Note: the PDK is modified. The flow below ran on IHP SG13G2 with a modified .lib file, in which the cells' delays, pin capacitances and power were randomly rescaled. The results are therefore not those of the original IHP SG13G2. The other PDK files (.lef, .gds, wire RC) are unchanged.

**src/rtl/neck_pkg.sv**
```systemverilog
// Shared types and timing derivations for the posture alarm controller.
package neck_pkg;

  typedef enum logic [1:0] {
    IDLE   = 2'd0,
    ARMING = 2'd1,
    ALARM  = 2'd2,
    SNOOZE = 2'd3
  } state_t;

  localparam int MS_PER_S = 1000;

  function automatic int cycles_per_ms(input int clk_hz);
    return clk_hz / MS_PER_S;
  endfunction

  // Bits needed to count 0..n-1; never below one bit.
  function automatic int cnt_width(input int n);
    return (n <= 2) ? 1 : $clog2(n);
  endfunction

endpackage

```
**src/rtl/key_debounce.sv**
```systemverilog
// Snooze-key debouncer: level accepted after DEBOUNCE_MS ticks of stability,
// a one-cycle key_press marks each debounced press (1->0).
module key_debounce
  import neck_pkg::*;
#(
  parameter int DEBOUNCE_MS = 20
) (
  input  logic clk,
  input  logic rst_n,
  input  logic tick,
  input  logic key_n_sync,
  output logic key_press
);

  localparam int W = cnt_width(DEBOUNCE_MS);

  logic [W-1:0] cnt;
  logic         key_deb;

  always_ff @(posedge clk or negedge rst_n) begin
    if (!rst_n) begin
      cnt       <= '0;
      key_deb   <= 1'b1;
      key_press <= 1'b0;
    end else begin
      key_press <= 1'b0;
      // Any return to the accepted level restarts the stability window.
      if (key_n_sync == key_deb) begin
        cnt <= '0;
      end else if (tick) begin
        if (cnt == W'(DEBOUNCE_MS - 1)) begin
          cnt       <= '0;
          key_deb   <= key_n_sync;
          key_press <= ~key_n_sync;
        end else begin
          cnt <= cnt + 1'b1;
        end
      end
    end
  end

endmodule

```
**src/rtl/alarm_ctrl.sv**
```systemverilog
// Posture alarm controller: arms on sustained bad posture, snoozes on key press.
// Optional ALARM_EVENT_CNT_EN adds a saturating alarm_cnt output.
module alarm_ctrl
  import neck_pkg::*;
#(
  parameter int CLK_FREQ_HZ = 100_000_000,
  parameter int HOLD_MS     = 3000,
  parameter int SNOOZE_MS   = 10000,
  parameter int DEBOUNCE_MS = 20
) (
  input  logic       clk,
  input  logic       rst_n,
  input  logic       bad_posture,
  input  logic       key_n,
  output logic       alarm_en,
  output logic [1:0] state
`ifdef ALARM_EVENT_CNT_EN
  ,output logic [7:0] alarm_cnt
`endif
);

  localparam int CYC_PER_MS = cycles_per_ms(CLK_FREQ_HZ);
  localparam int TW         = cnt_width(CYC_PER_MS);
  localparam int MS_MAX     = (HOLD_MS > SNOOZE_MS) ? HOLD_MS : SNOOZE_MS;
  localparam int MW         = cnt_width(MS_MAX);

  logic [1:0]    bad_sync, key_sync;
  logic          bad, tick, key_press;
  logic [TW-1:0] tick_cnt;
  logic [MW-1:0] ms_cnt, ms_nxt;
  state_t        cur, nxt;

  always_ff @(posedge clk or negedge rst_n) begin
    if (!rst_n) begin
      bad_sync <= 2'b00;
      key_sync <= 2'b11;
    end else begin
      bad_sync <= {bad_sync[0], bad_posture};
      key_sync <= {key_sync[0], key_n};
    end
  end

  assign bad  = bad_sync[1];
  assign tick = (tick_cnt == TW'(CYC_PER_MS - 1));

  always_ff @(posedge clk or negedge rst_n) begin
    if (!rst_n) tick_cnt <= '0;
    else        tick_cnt <= tick ? '0 : tick_cnt + 1'b1;
  end

  key_debounce #(.DEBOUNCE_MS(DEBOUNCE_MS)) u_key (
    .clk       (clk),
    .rst_n     (rst_n),
    .tick      (tick),
    .key_n_sync(key_sync[1]),
    .key_press (key_press)
  );

  always_comb begin
    nxt    = cur;
    ms_nxt = ms_cnt;
    case (cur)
      IDLE: begin
        if (bad) begin
          nxt    = ARMING;
          ms_nxt = '0;
        end
      end
      ARMING: begin
        if (!bad) begin
          nxt = IDLE;
        end else if (tick) begin
          if (ms_cnt == MW'(HOLD_MS - 1)) nxt = ALARM;
          else                            ms_nxt = ms_cnt + 1'b1;
        end
      end
      ALARM: begin
        // Posture recovery outranks a simultaneous snooze request.
        if (!bad) begin
          nxt = IDLE;
        end else if (key_press) begin
          nxt    = SNOOZE;
          ms_nxt = '0;
        end
      end
      SNOOZE: begin
        if (key_press) begin
          ms_nxt = '0;
        end else if (tick) begin
          if (ms_cnt == MW'(SNOOZE_MS - 1)) nxt = IDLE;
          else                              ms_nxt = ms_cnt + 1'b1;
        end
      end
      default: nxt = IDLE;
    endcase
  end

  always_ff @(posedge clk or negedge rst_n) begin
    if (!rst_n) begin
      cur      <= IDLE;
      ms_cnt   <= '0;
      alarm_en <= 1'b0;
    end else begin
      cur      <= nxt;
      ms_cnt   <= ms_nxt;
      alarm_en <= (cur == ALARM);
    end
  end

  assign state = cur;

`ifdef ALARM_EVENT_CNT_EN
  always_ff @(posedge clk or negedge rst_n) begin
    if (!rst_n)
      alarm_cnt <= 8'd0;
    else if (cur == ARMING && nxt == ALARM && alarm_cnt != 8'hFF)
      alarm_cnt <= alarm_cnt + 8'd1;
  end
`endif

endmodule
```
**config.mk**
```make
export PLATFORM = ihp-sg13g2
export DESIGN_NAME = alarm_ctrl
export DESIGN_NICKNAME = d
export VERILOG_FILES = /design/src/rtl/neck_pkg.sv /design/src/rtl/key_debounce.sv /design/src/rtl/alarm_ctrl.sv
export SDC_FILE = /design/constraint.sdc
export NUM_CORES = 1
export LEC_CHECK = 0
export ABC_AREA = 1
export BUFFER_PORTS_ARGS = -buffer_cell sg13g2_buf_2
export CORE_ASPECT_RATIO = 1.25
export CORE_MARGIN = 25
export CORE_UTILIZATION = 40
export CTS_CLUSTER_SIZE = 5
export DETAILED_ROUTE_END_ITERATION = 10
export GPL_ROUTABILITY_DRIVEN = 0
export LIB_FILES = /design/modified/sg13g2_stdcell_typ_1p20V_25C.lib
export MAX_ROUTING_LAYER = Metal4
export PLACE_DENSITY = 0.61
export SYNTH_ARGS = -nofsm -noshare
export SYNTH_HDL_FRONTEND = slang
export SYNTH_SLANG_ARGS = --single-unit
```
**constraint.sdc**
```tcl
create_clock -name clk -period 0.9 [get_ports clk]
set_input_delay 0 -clock clk [delete_from_list [all_inputs] [get_ports clk]]
set_output_delay 0 -clock clk [all_outputs]
set_load 0.02 [all_outputs]
```
**ihp-sg13g2_excerpts/config.mk**
```make
# From ihp-sg13g2/config.mk (excerpt)
# A value set with ?= is a default, which the design's own settings replace.
export DONT_USE_CELLS += \
sg13g2_lgcp_1 \
sg13g2_sighold \
sg13g2_slgcp_1 \
sg13g2_dfrbp_2
export IO_PLACER_V ?= Metal2
export IO_PLACER_H ?= Metal3
export MIN_ROUTING_LAYER    ?= Metal2
export MAX_ROUTING_LAYER    ?= Metal5
```
**ihp-sg13g2_excerpts/tech.lef**
```lef
# From ihp-sg13g2/lef/sg13g2_tech.lef (excerpt)
LAYER Metal1
  TYPE ROUTING ;
  DIRECTION HORIZONTAL ;
  PITCH 0.42 ;
  WIDTH 0.16 ;
END Metal1
LAYER Metal2
  TYPE ROUTING ;
  DIRECTION VERTICAL ;
  PITCH 0.48 ;
  WIDTH 0.20 ;
END Metal2
LAYER Metal3
  TYPE ROUTING ;
  DIRECTION HORIZONTAL ;
  PITCH 0.42 ;
  WIDTH 0.20 ;
END Metal3
LAYER Metal4
  TYPE ROUTING ;
  DIRECTION VERTICAL ;
  PITCH 0.48 ;
  WIDTH 0.20 ;
END Metal4
LAYER Metal5
  TYPE ROUTING ;
  DIRECTION HORIZONTAL ;
  PITCH 0.42 ;
  WIDTH 0.20 ;
END Metal5
# From ihp-sg13g2/lef/sg13g2_stdcell.lef (excerpt)
SITE CoreSite
  CLASS CORE ;
  SIZE 0.48 BY 3.78 ;
END CoreSite
```
**ihp-sg13g2_excerpts/setRC.tcl**
```tcl
# From ihp-sg13g2/setRC.tcl (excerpt)
# kohm/um and pF/um, for estimates until the routed wires are extracted.
set_layer_rc -layer Metal2 -resistance 2.53519E-03 -capacitance 1.69121E-04
set_layer_rc -layer Metal3 -resistance 1.54329E-03 -capacitance 1.82832E-04
set_layer_rc -layer Metal4 -resistance 6.31424E-04 -capacitance 1.66454E-04
set_layer_rc -layer Metal5 -resistance 6.84051E-04 -capacitance 8.57431E-05
set_wire_rc -signal -resistance 2.07259E-03 -capacitance 1.73072E-04
set_wire_rc -clock -resistance 2.48603E-03 -capacitance 1.44812E-04
```
**ihp-sg13g2_excerpts/modified/cells.lib**
```liberty
/* modified .lib (not the original values) */
/* Excerpt of the modified library that the flow read. It holds, for a selection of cell families,
   the type with the most total area after synthesis of run 1. Some cells of the worst setup path
   after synthesis of run 1 are included. Some of that path's arcs have their delay table, with only
   the index points near the path's slews and loads. The other tables are samples, cut to their
   first index points. Other cells, attributes and tables are omitted. */
/* /design/modified/sg13g2_stdcell_typ_1p20V_25C.lib (modified) */
library (sg13g2_stdcell_typ_1p20V_25C) {
  delay_model : table_lookup;
  capacitive_load_unit (1,pf);
  leakage_power_unit : "1pW";
  time_unit : "1ns";
  voltage_unit : "1V";
  nom_voltage : 1.2;
  power_lut_template (POWER_7x7ds1) {
    variable_1 : input_transition_time;
    variable_2 : total_output_net_capacitance;
  }
  lu_table_template (TIMING_DELAY_7x7ds1) {
    variable_1 : input_net_transition;
    variable_2 : total_output_net_capacitance;
  }
  power_lut_template (passive_POWER_7x1ds1) {
    variable_1 : input_transition_time;
  }
  cell (sg13g2_a21oi_1) {
    area : 9.072;
    cell_leakage_power : 45.7908;
    pin (Y) {
      direction : "output";
      function : "!((A1*A2)+B1)";
      timing () {
        related_pin : "A1";
        timing_sense : negative_unate;
        timing_type : combinational;
        cell_rise (TIMING_DELAY_7x7ds1) {
          index_1 ("0.0186, 0.0966, 0.174");
          index_2 ("0.001, 0.0234");
          values ( \
            "0.0347135, 0.13224", \
            "0.0537594, 0.15626", \
            "0.0641851, 0.176454" \
          );
        }
      }
    }
    pin (A1) {
      direction : "input";
      capacitance : 0.00289336;
    }
    pin (A2) {
      direction : "input";
      capacitance : 0.00292751;
    }
    pin (B1) {
      direction : "input";
      capacitance : 0.00276316;
    }
  }
  cell (sg13g2_buf_2) {
    area : 9.072;
    cell_leakage_power : 112.558;
    pin (X) {
      direction : "output";
      function : "A";
      timing () {
        related_pin : "A";
        timing_sense : positive_unate;
        timing_type : combinational;
        cell_rise (TIMING_DELAY_7x7ds1) {
          index_1 ("0.0186, 0.0966");
          index_2 ("0.001, 0.0468");
          values ( \
            "0.0386871, 0.0870794", \
            "0.0645208, 0.113659" \
          );
        }
      }
    }
    pin (A) {
      direction : "input";
      capacitance : 0.00288119;
    }
  }
  cell (sg13g2_dfrbpq_1) {
    area : 48.9888;
    cell_leakage_power : 280.784;
    pin (Q) {
      direction : "output";
      function : "IQ";
      timing () {
        related_pin : "CLK";
        timing_sense : non_unate;
        timing_type : rising_edge;
        cell_rise (TIMING_DELAY_7x7ds1) {
          index_1 ("0.0186, 0.0966");
          index_2 ("0.001, 0.0234");
          values ( \
            "0.114108, 0.161736", \
            "0.141535, 0.189582" \
          );
        }
      }
    }
    pin (CLK) {
      direction : "input";
      capacitance : 0.00224344;
      internal_power () {
        rise_power (passive_POWER_7x1ds1) {
          index_1 ("0.0186, 0.0966");
          values ( \
            "0.0108259, 0.0104473" \
          );
        }
      }
    }
    pin (D) {
      direction : "input";
      capacitance : 0.00114989;
    }
    pin (RESET_B) {
      direction : "input";
      capacitance : 0.00412019;
    }
    ff (IQ,IQN) {
      clear : "RESET_B'";
      clocked_on : "CLK";
      next_state : "D";
    }
  }
  cell (sg13g2_inv_1) {
    area : 5.4432;
    cell_leakage_power : 23.9412;
    pin (Y) {
      direction : "output";
      function : "!(A)";
      timing () {
        related_pin : "A";
        timing_sense : negative_unate;
        timing_type : combinational;
        cell_rise (TIMING_DELAY_7x7ds1) {
          index_1 ("0.0186, 0.0966, 0.174");
          index_2 ("0.001, 0.0234, 0.039");
          values ( \
            "0.0117219, 0.0483912, 0.0730381", \
            "0.022705, 0.072606, 0.0982349", \
            "0.0281918, 0.0917871, 0.120405" \
          );
        }
      }
    }
    pin (A) {
      direction : "input";
      capacitance : 0.00220794;
    }
  }
  cell (sg13g2_nand2_1) {
    area : 7.2576;
    cell_leakage_power : 33.3107;
    pin (Y) {
      direction : "output";
      function : "!(A*B)";
      internal_power () {
        related_pin : "B";
        rise_power (POWER_7x7ds1) {
          index_1 ("0.0186, 0.0966");
          index_2 ("0.001, 0.0234");
          values ( \
            "0.00111253, 0.00119667", \
            "0.00102552, 0.00111903" \
          );
        }
      }
    }
    pin (A) {
      direction : "input";
      capacitance : 0.00300137;
    }
    pin (B) {
      direction : "input";
      capacitance : 0.00309724;
    }
  }
  cell (sg13g2_nand2_2) {
    area : 10.8864;
    pin (Y) {
      direction : "output";
      function : "!(A*B)";
      timing () {
        related_pin : "A";
        timing_sense : negative_unate;
        timing_type : combinational;
        cell_fall (TIMING_DELAY_7x7ds1) {
          index_1 ("0.0186, 0.0966");
          index_2 ("0.001, 0.0468");
          values ( \
            "0.0191537, 0.088656", \
            "0.0335783, 0.117221" \
          );
        }
      }
      timing () {
        related_pin : "B";
        timing_sense : negative_unate;
        timing_type : combinational;
        cell_fall (TIMING_DELAY_7x7ds1) {
          index_1 ("0.0186, 0.0966, 0.174");
          index_2 ("0.001, 0.0468");
          values ( \
            "0.0231425, 0.0918976", \
            "0.0395753, 0.117406", \
            "0.0488011, 0.139175" \
          );
        }
      }
    }
    pin (A) {
      direction : "input";
      capacitance : 0.00581528;
    }
    pin (B) {
      direction : "input";
      capacitance : 0.00594166;
    }
  }
  cell (sg13g2_nand2b_2) {
    area : 14.5152;
    pin (Y) {
      direction : "output";
      function : "!(!A_N*B)";
      timing () {
        related_pin : "B";
        timing_sense : negative_unate;
        timing_type : combinational;
        cell_rise (TIMING_DELAY_7x7ds1) {
          index_1 ("0.0186, 0.0966");
          index_2 ("0.001, 0.0468");
          values ( \
            "0.013968, 0.0596916", \
            "0.0266797, 0.0891701" \
          );
        }
      }
    }
    pin (A_N) {
      direction : "input";
      capacitance : 0.00228767;
    }
    pin (B) {
      direction : "input";
      capacitance : 0.00584029;
    }
  }
  cell (sg13g2_nand4_1) {
    area : 10.8864;
    pin (Y) {
      direction : "output";
      function : "!(A*B*C*D)";
      timing () {
        related_pin : "A";
        timing_sense : negative_unate;
        timing_type : combinational;
        cell_fall (TIMING_DELAY_7x7ds1) {
          index_1 ("0.0186, 0.0966, 0.174");
          index_2 ("0.001, 0.0234");
          values ( \
            "0.0394281, 0.162985", \
            "0.0574658, 0.185956", \
            "0.0701751, 0.208894" \
          );
        }
      }
    }
    pin (A) {
      direction : "input";
      capacitance : 0.00298587;
    }
    pin (B) {
      direction : "input";
      capacitance : 0.00313075;
    }
    pin (C) {
      direction : "input";
      capacitance : 0.00315023;
    }
    pin (D) {
      direction : "input";
      capacitance : 0.00311931;
    }
  }
  cell (sg13g2_nor2_1) {
    area : 7.2576;
    cell_leakage_power : 43.1202;
    pin (Y) {
      direction : "output";
      function : "!(A+B)";
      internal_power () {
        related_pin : "B";
        rise_power (POWER_7x7ds1) {
          index_1 ("0.0186, 0.0966");
          index_2 ("0.001, 0.0234, 0.039");
          values ( \
            "0.00148145, 0.00175854, 0.0017602", \
            "0.00142613, 0.00159055, 0.00161411" \
          );
        }
      }
    }
    pin (A) {
      direction : "input";
      capacitance : 0.00325353;
    }
    pin (B) {
      direction : "input";
      capacitance : 0.00312339;
    }
  }
  cell (sg13g2_nor2b_2) {
    area : 12.7008;
    pin (Y) {
      direction : "output";
      function : "!(A+!B_N)";
      timing () {
        related_pin : "B_N";
        timing_sense : positive_unate;
        timing_type : combinational;
        cell_rise (TIMING_DELAY_7x7ds1) {
          index_1 ("0.0186, 0.0966");
          index_2 ("0.001, 0.0468, 0.078");
          values ( \
            "0.0526334, 0.143368, 0.203533", \
            "0.0781113, 0.168925, 0.229281" \
          );
        }
      }
    }
    pin (A) {
      direction : "input";
      capacitance : 0.00606867;
    }
    pin (B_N) {
      direction : "input";
      capacitance : 0.0028681;
    }
  }
  cell (sg13g2_nor3_2) {
    area : 16.3296;
    pin (Y) {
      direction : "output";
      function : "!(A+B+C)";
      timing () {
        related_pin : "C";
        timing_sense : negative_unate;
        timing_type : combinational;
        cell_rise (TIMING_DELAY_7x7ds1) {
          index_1 ("0.0186, 0.0966, 0.174");
          index_2 ("0.001, 0.0468");
          values ( \
            "0.0310196, 0.169862", \
            "0.0465834, 0.189502", \
            "0.05614, 0.21001" \
          );
        }
      }
    }
    pin (A) {
      direction : "input";
      capacitance : 0.00616287;
    }
    pin (B) {
      direction : "input";
      capacitance : 0.00615443;
    }
    pin (C) {
      direction : "input";
      capacitance : 0.00596188;
    }
  }
  cell (sg13g2_o21ai_1) {
    area : 9.072;
    cell_leakage_power : 79.7832;
    pin (Y) {
      direction : "output";
      function : "!((A1+A2)*B1)";
      timing () {
        related_pin : "A1";
        timing_sense : negative_unate;
        timing_type : combinational;
        cell_rise (TIMING_DELAY_7x7ds1) {
          index_1 ("0.0186, 0.0966, 0.174");
          index_2 ("0.001, 0.0234");
          values ( \
            "0.0374312, 0.125231", \
            "0.053395, 0.143378", \
            "0.063775, 0.158908" \
          );
        }
      }
    }
    pin (A1) {
      direction : "input";
      capacitance : 0.00350641;
    }
    pin (A2) {
      direction : "input";
      capacitance : 0.00347422;
    }
    pin (B1) {
      direction : "input";
      capacitance : 0.00333802;
    }
  }
  cell (sg13g2_or2_1) {
    area : 9.072;
    cell_leakage_power : 74.6817;
    pin (X) {
      direction : "output";
      function : "(A+B)";
      timing () {
        related_pin : "A";
        timing_sense : positive_unate;
        timing_type : combinational;
        cell_rise (TIMING_DELAY_7x7ds1) {
          index_1 ("0.0186, 0.0966, 0.174");
          index_2 ("0.001, 0.0234, 0.039");
          values ( \
            "0.0484754, 0.105213, 0.142566", \
            "0.0804361, 0.137624, 0.175022", \
            "0.101047, 0.158983, 0.196346" \
          );
        }
      }
    }
    pin (A) {
      direction : "input";
      capacitance : 0.00271563;
    }
    pin (B) {
      direction : "input";
      capacitance : 0.00252683;
    }
  }
  cell (sg13g2_xnor2_1) {
    area : 14.5152;
    cell_leakage_power : 140.232;
    pin (Y) {
      direction : "output";
      function : "!(A^B)";
      timing () {
        related_pin : "A";
        timing_sense : non_unate;
        timing_type : combinational;
        cell_rise (TIMING_DELAY_7x7ds1) {
          index_1 ("0.0186, 0.0966");
          index_2 ("0.001, 0.0234");
          values ( \
            "0.0397092, 0.136083", \
            "0.0598146, 0.159566" \
          );
        }
      }
    }
    pin (A) {
      direction : "input";
      capacitance : 0.00483474;
    }
    pin (B) {
      direction : "input";
      capacitance : 0.00437595;
    }
  }
}
```
The following results are with the modified .lib, not the original.
# [The excerpt's cells in the synthesized netlist of run 1]
[synth_cells_by_type] lib_cell="dfrbpq_1" count=45 total_area_um2=2204.5
[synth_cells_by_type] lib_cell="nand2_1" count=36 total_area_um2=261.3
[synth_cells_by_type] lib_cell="nor2_1" count=35 total_area_um2=254.0
[synth_cells_by_type] lib_cell="xnor2_1" count=14 total_area_um2=203.2
[synth_cells_by_type] lib_cell="inv_1" count=35 total_area_um2=190.5
[synth_cells_by_type] lib_cell="o21ai_1" count=17 total_area_um2=154.2
[synth_cells_by_type] lib_cell="a21oi_1" count=14 total_area_um2=127.0
[synth_cells_by_type] lib_cell="nand4_1" count=7 total_area_um2=76.2
[synth_cells_by_type] lib_cell="nor3_2" count=3 total_area_um2=49.0
[synth_cells_by_type] lib_cell="nand2_2" count=3 total_area_um2=32.7
[synth_cells_by_type] lib_cell="nand2b_2" count=2 total_area_um2=29.0
[synth_cells_by_type] lib_cell="nor2b_2" count=1 total_area_um2=12.7
[synth_cells_by_type] lib_cell="buf_2" count=1 total_area_um2=9.1
[synth_cells_by_type] lib_cell="or2_1" count=1 total_area_um2=9.1
[synth_cells_by_type] lib_cell="types not in the excerpt (10)" count=47 total_area_um2=469.9
[synth_cells_by_type] lib_cell="total" count=261 total_area_um2=4082.4

# [Worst setup path after synthesis of run 1, arc by arc]
# OpenSTA, ideal clock, no wires.
[synth_launch] path_type="register to register" launch_clk_at_ns=0.0000
[synth_path_arcs] lib_cell="dfrbpq_1" arc="CLK->Q" edges="rise->rise" in_slew_ns=0.0000 fanout=3 output_load_pF=0.0129 cell_delay_ns=0.1329 out_arrival_ns=0.1329
[synth_path_arcs] lib_cell="nand2_2" arc="B->Y" edges="rise->fall" in_slew_ns=0.0459 fanout=3 output_load_pF=0.0132 cell_delay_ns=0.0480 out_arrival_ns=0.1809
[synth_path_arcs] lib_cell="nor3_2" arc="C->Y" edges="fall->rise" in_slew_ns=0.0374 fanout=5 output_load_pF=0.0167 cell_delay_ns=0.0828 out_arrival_ns=0.2637
[synth_path_arcs] lib_cell="nand4_1" arc="A->Y" edges="rise->fall" in_slew_ns=0.0944 fanout=2 output_load_pF=0.0088 cell_delay_ns=0.1018 out_arrival_ns=0.3655
[synth_path_arcs] lib_cell="nor3_2" arc="C->Y" edges="fall->rise" in_slew_ns=0.0966 fanout=4 output_load_pF=0.0122 cell_delay_ns=0.0814 out_arrival_ns=0.4469
[synth_path_arcs] lib_cell="nand4_1" arc="A->Y" edges="rise->fall" in_slew_ns=0.0812 fanout=3 output_load_pF=0.0134 cell_delay_ns=0.1246 out_arrival_ns=0.5715
[synth_path_arcs] lib_cell="nor3_2" arc="C->Y" edges="fall->rise" in_slew_ns=0.1273 fanout=4 output_load_pF=0.0154 cell_delay_ns=0.0965 out_arrival_ns=0.6680
[synth_path_arcs] lib_cell="nand2_2" arc="A->Y" edges="rise->fall" in_slew_ns=0.0963 fanout=2 output_load_pF=0.0087 cell_delay_ns=0.0476 out_arrival_ns=0.7156
[synth_path_arcs] lib_cell="nand2b_2" arc="B->Y" edges="fall->rise" in_slew_ns=0.0356 fanout=1 output_load_pF=0.0029 cell_delay_ns=0.0188 out_arrival_ns=0.7344
[synth_path_arcs] lib_cell="nor2b_2" arc="B_N->Y" edges="rise->rise" in_slew_ns=0.0173 fanout=1 output_load_pF=0.0011 cell_delay_ns=0.0525 out_arrival_ns=0.7869
[synth_capture] arrival_ns=0.7869 t_required_ns=0.8162 setup_slack_ns=0.0293

The following results are with the modified .lib, not the original.
==> flow_summary.json, run 1 <==
{
  "worst_pin_slew_ns": 0.206,
  "synthTopCellsByArea": "dfrbpq_1 (54%), nand2_1 (6.4%), nor2_1 (6.2%)",
  "internal-power_uw": 3460,
  "clkSinkCount": 45,
  "drtIter0Drc": 66,
  "p_seq_share_pct": 65.9,
  "rsz0062_at_grt": "yes",
  "num_io_pins": 7,
  "ir_drop_uv": 9200,
  "grt-busiest-layer": "Metal2",
  "max_slew_margin_pct": 91.8,
  "crit_end": "tick_cnt[16]",
  "grt_max_degree": 9,
  "setup_tns_ns": 0,
  "grt_remaining_overflow": 0,
  "core_sq_mm": 0.00984,
  "dieArea_sq_mm": 0.0229,
  "finalMaxSlewViolations": 0,
  "power_frac_clock_pct": 18.8,
  "synth_fp_nets": 265,
  "synth_cell_type_count": 24,
  "fp.dieH_um": 163,
  "ys_seq_elements": 45,
  "rows": 29,
  "syn2layout_area_growth_pct": 18.3,
  "post-dp-hpwl_um": 4630,
  "clkTransAtPathRegs_ns": 0.03,
  "cts_buffers": 9,
  "rr_startpoint": "tick_cnt[0]",
  "antenna_found_initial": 0,
  "cap_violations": 0,
  "globalRoutemetal3Util_pct": 6.06,
  "p_comb_share_pct": 15.3,
  "fill_cells": 561,
  "crit_arrival_ns": 0.94,
  "cp_slowest_cell": "dfrbpq_2",
  "grt_util_metal2_pct": 10.9,
  "max_stage_delay_ns": 0.14,
  "ctsHtreeMaxLevel": 3,
  "crit_start": "tick_cnt[0]",
  "power.switching_uw": 893,
  "diodes": 0,
  "required_ns": 0.97,
  "power.leakage_uw": 0.197,
  "via_per_inst": 5.64,
  "r2r_end": "tick_cnt[16]",
  "switching_share_pct": 20.5,
  "pwr_density_cell_mw_per_mm2": 901,
  "finalClockSkew_ns": 0.00521,
  "max_freq_ghz": 1.15,
  "tap_cells": 0,
  "min_period_over_period_pct": 97.0,
  "clock_path_buffers": 2,
  "critPathKind": "flip-flop to flip-flop",
  "path_delay_family": "simple AND/OR/NAND/NOR gates",
  "setup_slack_ns": 0.0270,
  "netlist_area_sq_mm": 0.00408,
  "clock_latency_ns": 0.16,
  "syn_area_per_cell_sq_um": 15.6,
  "start_util_pct": 41.5,
  "ant_nets": 0,
  "path_cells": "nand2_2 > nor3_2 > nand4_1 > nor3_2 > nand4_1 > nor3_2 > nand2_2 > nand2b_2 > nor2b_2",
  "synth.most_common_cell": "dfrbpq_1",
  "regToRegSetupSlack_ns": 0.03,
  "grtUsagemetal4_pct": 0,
  "cp.depth": 9,
  "dieWidth_um": 140,
  "portBuffers": 6,
  "wl_per_cell_um": 18.9,
  "end_kind": "flip-flop",
  "crit_buf_inv": 0,
  "synth_flop_cell": "dfrbpq_1",
  "vias": 1854,
  "worstPathMaxFanout": 4,
  "worst_path_most_repeated_cell": "nor3_2",
  "drv_fanout": 0,
  "drive_gt1_share_pct": 19.1,
  "drc_errors": 0,
  "status": "finished clean",
  "drtPass1Iterations": 4,
  "cts_tree": "done",
  "r2r_cells": 9,
  "fin_crit_ns": 0.873,
  "pre_cts_ws_ns": -0.00821,
  "setup_viol": 0,
  "yosys.area.top_type": "dfrbpq_1",
  "grt_pass1_vias": 1882,
  "root_buffer": "buf_4",
  "synthTopCellsByCount": "dfrbpq_1 (45), nand2_1 (36), inv_1 (35), nor2_1 (35), o21ai_1 (17)",
  "netlist_instances": 261,
  "nNetsFinal": 332,
  "finalHoldViolCount": 0,
  "ys_seq_area_share_pct": 54.0,
  "start_kind": "flip-flop",
  "grt_usage_pct": 5.70,
  "min_path_type": "flip-flop to flip-flop",
  "drt_wl_total_um": 6200,
  "synth_top_area_share_pct": 54.0,
  "yosysWarningCount": 1,
  "grt_pass1_wl_um": 10500
}
[metrics by stage]
step	hold WS (ns)	instances	cell area, sq um	util, %	total power [uW]
6_report	0.140	329	4830	49.1	4350
3_3_place_gp	0.0638	302	4390	44.7	3450
5_1_grt	0.146	329	4830	49.1	4550
4_1_cts	0.141	317	4600	46.7	4310
2_1_floorplan	0.0235	261	4080	-	3220
3_5_place_dp	0.0644	302	4390	44.7	3460
[power groups by stage]
| stage | sequential (uW) | combinational [uW] | clock (uW) |
|---|---|---|---|
| floorplan | 2900 | 318 | 0 |
| global placement | 2880 | 569 | 0 |
| detailed placement | 2880 | 577 | 0 |
| CTS | 2860 | 595 | 856 |
| global route | 2880 | 748 | 927 |
| finish | 2870 | 664 | 819 |
[placed cells by master (no fill, tap or decap), types with 8 or more instances in the layout]
cell type  count
nand2_1       30
buf_1         44
xnor2_1       14
buf_4         11
buf_2         12
o21ai_1       17
inv_1         33
nand2_2        9
nor2_2         8
nand3_1       16
dfrbpq_1      38
nor2_1        31
a21oi_1       13
[routing by layer]
metal | part of all wire [%] | vias to the layer above | wire length (um)
Metal1 | - | 1024 | -
Metal3 | 40 | 17 | 2510
Metal4 | 1.2 | 0 | 72
Metal5 | 0 | - | 0
Metal2 | 58 | 813 | 3620
[logic make-up (layout without fill, tap and decap cells)]
kind of cell | after synthesis | after routing | share of synthesized area (%)
buffers and inverters | 37 | 105 | 5.07
XOR/XNOR | 17 | 17 | 6.04
AO/OA/AOI/OAI | 32 | 32 | 7.24
flip-flops | 45 | 45 | 54.0
AND/OR/NAND/NOR | 130 | 130 | 27.6
[registers in the layout (all words and copies together) (netlist names)]
name             count
alarm_en             1
bad_sync             2
key_sync             2
ms_cnt              14
state                2
tick_cnt            17
u_key.cnt            5
u_key.key_deb        1
u_key.key_press      1
[worst min-delay path by stage]
stage,start,end,slack [ns],depth (start not counted)
finish,bad_sync[0],bad_sync[1],0.14,0
global route,bad_sync[0],bad_sync[1],0.15,0
CTS,bad_sync[0],bad_sync[1],0.14,0
detailed placement,bad_posture,bad_sync[0],0.06,1
global placement,bad_posture,bad_sync[0],0.06,1
floorplan,bad_posture,bad_sync[0],0.02,0
[area by class of cell]
| type | instances | area [sq um] | share of cell area [%] |
|---|---|---|---|
| clock buffers | 12 | 152 | 3.16 |
| inverters | 35 | 198 | 4.09 |
| multi-input cells | 179 | 1780 | 36.8 |
| flip-flops and latches | 45 | 2220 | 45.9 |
| repair buffers | 58 | 484 | 10.0 |
[repair_timing]
action	CTS	global route
hold endpoints to repair	7	0
setup buffers	0	13
endpoints found under the setup margin	4	18
gates resized for setup	2	33
pin swaps	0	9
hold buffers	3	0
No activity file was read; power rests on OpenSTA's default activity.
==> run 2: changes to the inputs <==
- RECOVER_POWER: not set -> 100
The following results are with the modified .lib, not the original.
==> flow_summary.json, run 2 (synthesis results as in run 1) <==
{
  "cp_slowest_cell": "dfrbpq_2",
  "grt_usage_pct": 5.70,
  "finalClockSkew_ns": 0.00519,
  "start_kind": "flip-flop",
  "post-dp-hpwl_um": 4630,
  "wl_metal2_um": 3590,
  "switching_share_pct": 20.5,
  "p_seq_share_pct": 66.1,
  "via_per_inst": 5.71,
  "num_io_pins": 7,
  "rows": 29,
  "vias": 1877,
  "clkTransAtPathRegs_ns": 0.03,
  "max_slew_margin_pct": 91.8,
  "syn2layout_area_growth_pct": 18.0,
  "cts_tree": "done",
  "dpl-instance-area_sq_mm": 0.00439,
  "pre_cts_ws_ns": -0.00821,
  "power.switching_uw": 890,
  "fp.dieH_um": 163,
  "regToRegSetupSlack_ns": 0.03,
  "stdcell_area_sq_mm": 0.00482,
  "end_kind": "flip-flop",
  "grt_max_degree": 9,
  "path_cells": "nand3_1 > nor2_2 > nand2_2 > nor2_2 > nand3_1 > nor2_2 > nand2_2 > nor2_2 > nand2_2 > xnor2_1 > nand3_1 > nand2_1",
  "worst_pin_slew_ns": 0.206,
  "drt_wl_total_um": 6200,
  "grt_pass1_wl_um": 10500,
  "r2r_end": "ms_cnt[13]",
  "power_frac_clock_pct": 18.9,
  "metal4_length_um": 88,
  "required_ns": 0.97,
  "worst_path_most_repeated_cell": "nor2_2",
  "holdPathEnd": "bad_sync[1]",
  "setup_slack_ns": 0.0267,
  "cts_buffers": 9,
  "ctsHtreeMaxLevel": 3,
  "drive_gt1_share_pct": 16.7,
  "hold_depth": 0,
  "tap_cells": 0,
  "drtIter0Drc": 77,
  "min_from": "bad_sync[0]",
  "start_util_pct": 41.5,
  "pwr_density_cell_mw_per_mm2": 901,
  "min_period_over_period_pct": 97.0,
  "ant_nets": 0,
  "diodes": 0,
  "antenna_found_initial": 0,
  "min_path_type": "flip-flop to flip-flop",
  "power.leakage_uw": 0.196,
  "rsz0062_at_grt": "yes",
  "most-common-layout-cells": "buf_1 (51), dfrbpq_1 (39), inv_1 (33), nor2_1 (31), nand2_1 (30)",
  "largestRegisters": "tick_cnt: 17 flops, ms_cnt: 14 flops, u_key.cnt: 5 flops",
  "portBuffers": 6,
  "internal-power_uw": 3450,
  "finalMaxSlewViolations": 0,
  "finalHoldViolCount": 0,
  "drtPass1Iterations": 4,
  "max_stage_delay_ns": 0.14,
  "p_comb_share_pct": 15.0,
  "largest_register_ffs": 17,
  "dieWidth_um": 140,
  "top_register": "tick_cnt",
  "drv_fanout": 0,
  "drc_errors": 0,
  "fin_crit_ns": 0.873,
  "grt_pass1_vias": 1882,
  "core_sq_mm": 0.00984,
  "critPathKind": "flip-flop to flip-flop",
  "max_freq_ghz": 1.15,
  "rr_startpoint": "ms_cnt[1]",
  "ir_drop_uv": 9200,
  "status": "finished clean",
  "root_buffer": "buf_4",
  "crit_arrival_ns": 0.95,
  "clkSinkCount": 45,
  "dr_wl_metal3_um": 2520,
  "clock_path_buffers": 2,
  "dieArea_sq_mm": 0.0229,
  "cap_violations": 0,
  "mostFrequentLayoutCell": "buf_1",
  "wl_per_cell_um": 18.8,
  "worstPathMaxFanout": 3,
  "grt_remaining_overflow": 0,
  "r2r_cells": 12,
  "clock_latency_ns": 0.16,
  "nNetsFinal": 332,
  "setup_viol": 0,
  "power_uw": 4340
}
run 2: repair_timing:
action,4_1_cts,5_1_grt
pin swaps,0,9
setup buffers,0,13
setup endpoints to repair,4,18
hold buffers,3,0
gates resized for setup,2,33
hold endpoints to repair,7,0
run 2: per-stage QoR:
stage	utilization, %	std cells	setup TNS, ns	hold slack [ns]
3_5_place_dp	44.7	302	-0.0126	0.0644
3_3_place_gp	44.7	302	0	0.0638
5_1_grt	48.9	329	-0.417	0.146
6_report	48.9	329	0	0.140
2_1_floorplan	-	261	0	0.0235
4_1_cts	46.7	317	0	0.141
run 2: how the worst max path moves through the flow:
| stage | from | endpoint | cells after the start |
|---|---|---|---|
| 4_1_cts | tick_cnt[0] | state[0] | 11 |
| 5_1_grt | tick_cnt[1] | ms_cnt[3] | 13 |
| 6_report | ms_cnt[1] | ms_cnt[13] | 12 |
| 3_3_place_gp | ms_cnt[2] | ms_cnt[1] | 11 |
| 3_5_place_dp | tick_cnt[0] | ms_cnt[6] | 13 |
| 2_1_floorplan | tick_cnt[0] | tick_cnt[16] | 9 |
run 2: critical path: cells and delay by family, from the launching register on:
family,cells,cell delay [ns]
simple gates,11,0.60
flops,1,0.14
xor+xnor,1,0.06
run 2: final cells by class:
cell class | instances | area [sq um]
Multi-Input combinational cell | 179 | 1780
Inverter | 35 | 198
Fill cell | 568 | 5020
Timing Repair Buffer | 58 | 472
Clock buffer | 12 | 152
Sequential cell | 45 | 2220
run 2: power groups by stage:
| stage | combinational [uW] | sequential, uW | clock (uW) |
|---|---|---|---|
| CTS | 595 | 2860 | 856 |
| detailed placement | 577 | 2880 | 0 |
| floorplan | 318 | 2900 | 0 |
| global placement | 569 | 2880 | 0 |
| finish | 651 | 2870 | 820 |
| global route | 738 | 2880 | 927 |
run 2: metal layers:
metal   vias to the layer above  share of wire, %  GRT usage (%)
Metal3                       23                41           6.06
Metal4                        0               1.4              0
Metal5                        -                 0              -
Metal2                      828                58           10.9
Metal1                     1026                 -              -
==> run 3: changes to the inputs <==
- CELL_PAD_IN_SITES_DETAIL_PLACEMENT: not set -> 0
- CELL_PAD_IN_SITES_GLOBAL_PLACEMENT: not set -> 2
- CORE_UTILIZATION: 40 -> 37
- PLACE_DENSITY: 0.61 -> 0.79
The following results are with the modified .lib, not the original.
==> flow_summary.json, run 3 (synthesis results as in run 1) <==
{
  "status": "finished clean",
  "rr_startpoint": "ms_cnt[2]",
  "wl_per_cell_um": 19.5,
  "grt_max_degree": 9,
  "grt_pass1_wl_um": 11100,
  "setup_viol": 0,
  "power_frac_clock_pct": 18.0,
  "start_util_pct": 38.7,
  "fill_cells": 666,
  "pre_cts_ws_ns": -0.000879,
  "clock_latency_ns": 0.15,
  "power.switching_uw": 949,
  "seqCellArea_sq_mm": 0.00221,
  "drt_wl_total_um": 6690,
  "wl_metal2_um": 3940,
  "largestRegisters": "tick_cnt: 17 flops, ms_cnt: 14 flops, u_key.cnt: 5 flops",
  "r2r_cells": 13,
  "cap_violations": 0,
  "num_io_pins": 7,
  "drive_gt1_share_pct": 18.1,
  "grt_remaining_overflow": 0,
  "grt_pass1_vias": 1961,
  "worst_pin_slew_ns": 0.184,
  "cts_tree": "done",
  "clkTransAtPathRegs_ns": 0.03,
  "holdPathEnd": "bad_sync[1]",
  "fp.dieH_um": 167,
  "power.leakage_uw": 0.212,
  "max_stage_delay_ns": 0.13,
  "syn2layout_area_growth_pct": 22.3,
  "metal4_length_um": 53,
  "nNetsFinal": 346,
  "p_seq_share_pct": 63.0,
  "grt_usage_pct": 5.64,
  "finalMaxSlewViolations": 0,
  "cp_slowest_cell": "dfrbpq_1",
  "hold_depth": 0,
  "start_kind": "flip-flop",
  "most-common-layout-cells": "buf_1 (58), dfrbpq_1 (44), inv_1 (32), nor2_1 (31), nand2_1 (29)",
  "core_sq_mm": 0.0106,
  "switching_share_pct": 21.0,
  "min_from": "bad_sync[0]",
  "drv_fanout": 0,
  "p_comb_share_pct": 19.0,
  "dr_wl_metal3_um": 2690,
  "regToRegSetupSlack_ns": 0.02,
  "drtPass1Iterations": 4,
  "rows": 30,
  "finalClockSkew_ns": 0.00360,
  "max_slew_margin_pct": 92.7,
  "worstPathMaxFanout": 7,
  "setup_tns_ns": 0,
  "mostFrequentLayoutCell": "buf_1",
  "max_freq_ghz": 1.13,
  "rsz0062_at_grt": "yes",
  "multi_input_area_sq_mm": 0.00180,
  "fin_crit_ns": 0.885,
  "dpl-instance-area_sq_mm": 0.00452,
  "portBuffers": 6,
  "stdcell_area_sq_mm": 0.00499,
  "required_ns": 0.97,
  "crit_arrival_ns": 0.95,
  "power_uw": 4510,
  "root_buffer": "buf_4",
  "end_kind": "flip-flop",
  "holdWs_ns": 0.140,
  "r2r_end": "ms_cnt[5]",
  "cts_buffers": 9,
  "vias": 1910,
  "ir_drop_uv": 17500,
  "min_path_type": "flip-flop to flip-flop",
  "dieArea_sq_mm": 0.0241,
  "path_cells": "nand3_1 > buf_4 > nor2_2 > buf_1 > inv_2 > nor4_2 > nor3_1 > nor3_1 > nand2b_2 > inv_2 > buf_8 > o21ai_1 > nor2b_1",
  "min_period_over_period_pct": 98.3,
  "ctsHtreeMaxLevel": 3,
  "critPathKind": "flip-flop to flip-flop",
  "clkSinkCount": 45,
  "internal-power_uw": 3560,
  "largest_register_ffs": 17,
  "clock_path_buffers": 2,
  "top_register": "tick_cnt",
  "post-dp-hpwl_um": 4900,
  "pwr_density_cell_mw_per_mm2": 904,
  "via_per_inst": 5.57,
  "diodes": 0,
  "drc_errors": 0,
  "drtIter0Drc": 54,
  "dieWidth_um": 144,
  "antenna_found_initial": 0,
  "setup_slack_ns": 0.0154,
  "finalHoldViolCount": 0,
  "ant_nets": 0,
  "tap_cells": 0
}
-- run 3: metal layers --
layer   share of wire [%]  vias to the layer above  GRT usage [%]
Metal1                  -                     1060              -
Metal3                 40                       12           6.21
Metal4               0.79                        0              0
Metal2                 59                      838           10.6
Metal5                  0                        -              -
-- run 3: timing repair --
| action | 4_1_cts | 5_1_grt |
|---|---|---|
| endpoints found under the hold margin | 4 | 0 |
| gates cloned | 0 | 0 |
| pin swaps | 1 | 10 |
| setup endpoints to repair | 9 | 23 |
| setup buffers | 6 | 11 |
| hold buffers | 3 | 0 |
| resized for setup | 4 | 33 |
-- run 3: cell type report --
class / count / share of cell area, %
Clock buffer: 12 / 3.05
Inverter: 35 / 3.92
Multi-Input combinational cell: 179 / 36.0
Timing Repair Buffer: 72 / 12.8
Sequential cell: 45 / 44.2
-- run 3: stage by stage --
step	utilization, %	instances
2_1_floorplan	-	261
3_5_place_dp	42.8	311
3_3_place_gp	42.8	311
6_report	47.3	343
4_1_cts	45.3	332
5_1_grt	47.3	343
-- run 3: how the worst max path moves through the flow --
| stage | startpoint | end | slack (ns) | cells past startpoint |
|---|---|---|---|---|
| 2_1_floorplan | tick_cnt[0] | tick_cnt[16] | 0.03 | 9 |
| 3_3_place_gp | tick_cnt[0] | ms_cnt[1] | 0.02 | 13 |
| 3_5_place_dp | tick_cnt[0] | ms_cnt[0] | -0.0009 | 12 |
| 4_1_cts | tick_cnt[0] | ms_cnt[1] | 0.005 | 13 |
| 5_1_grt | ms_cnt[2] | ms_cnt[1] | -0.07 | 13 |
| 6_report | ms_cnt[2] | ms_cnt[5] | 0.02 | 13 |
-- run 3: power groups by stage --
stage                     registers [uW]  clock network [uW]  logic, uW
after floorplan                     2900                   0        318
after global placement              2860                   0        750
after detailed placement            2860                   0        743
after CTS                           2840                 839        761
after global routing                2850                 916        957
final                               2840                 814        856
-- run 3: worst max-delay path: cells and delay by family, from the launching register on --
family | cells | cell delay, ns
simple gates | 7 | 0.44
buf+inv | 5 | 0.22
flops | 1 | 0.13
compound gates | 1 | 0.02
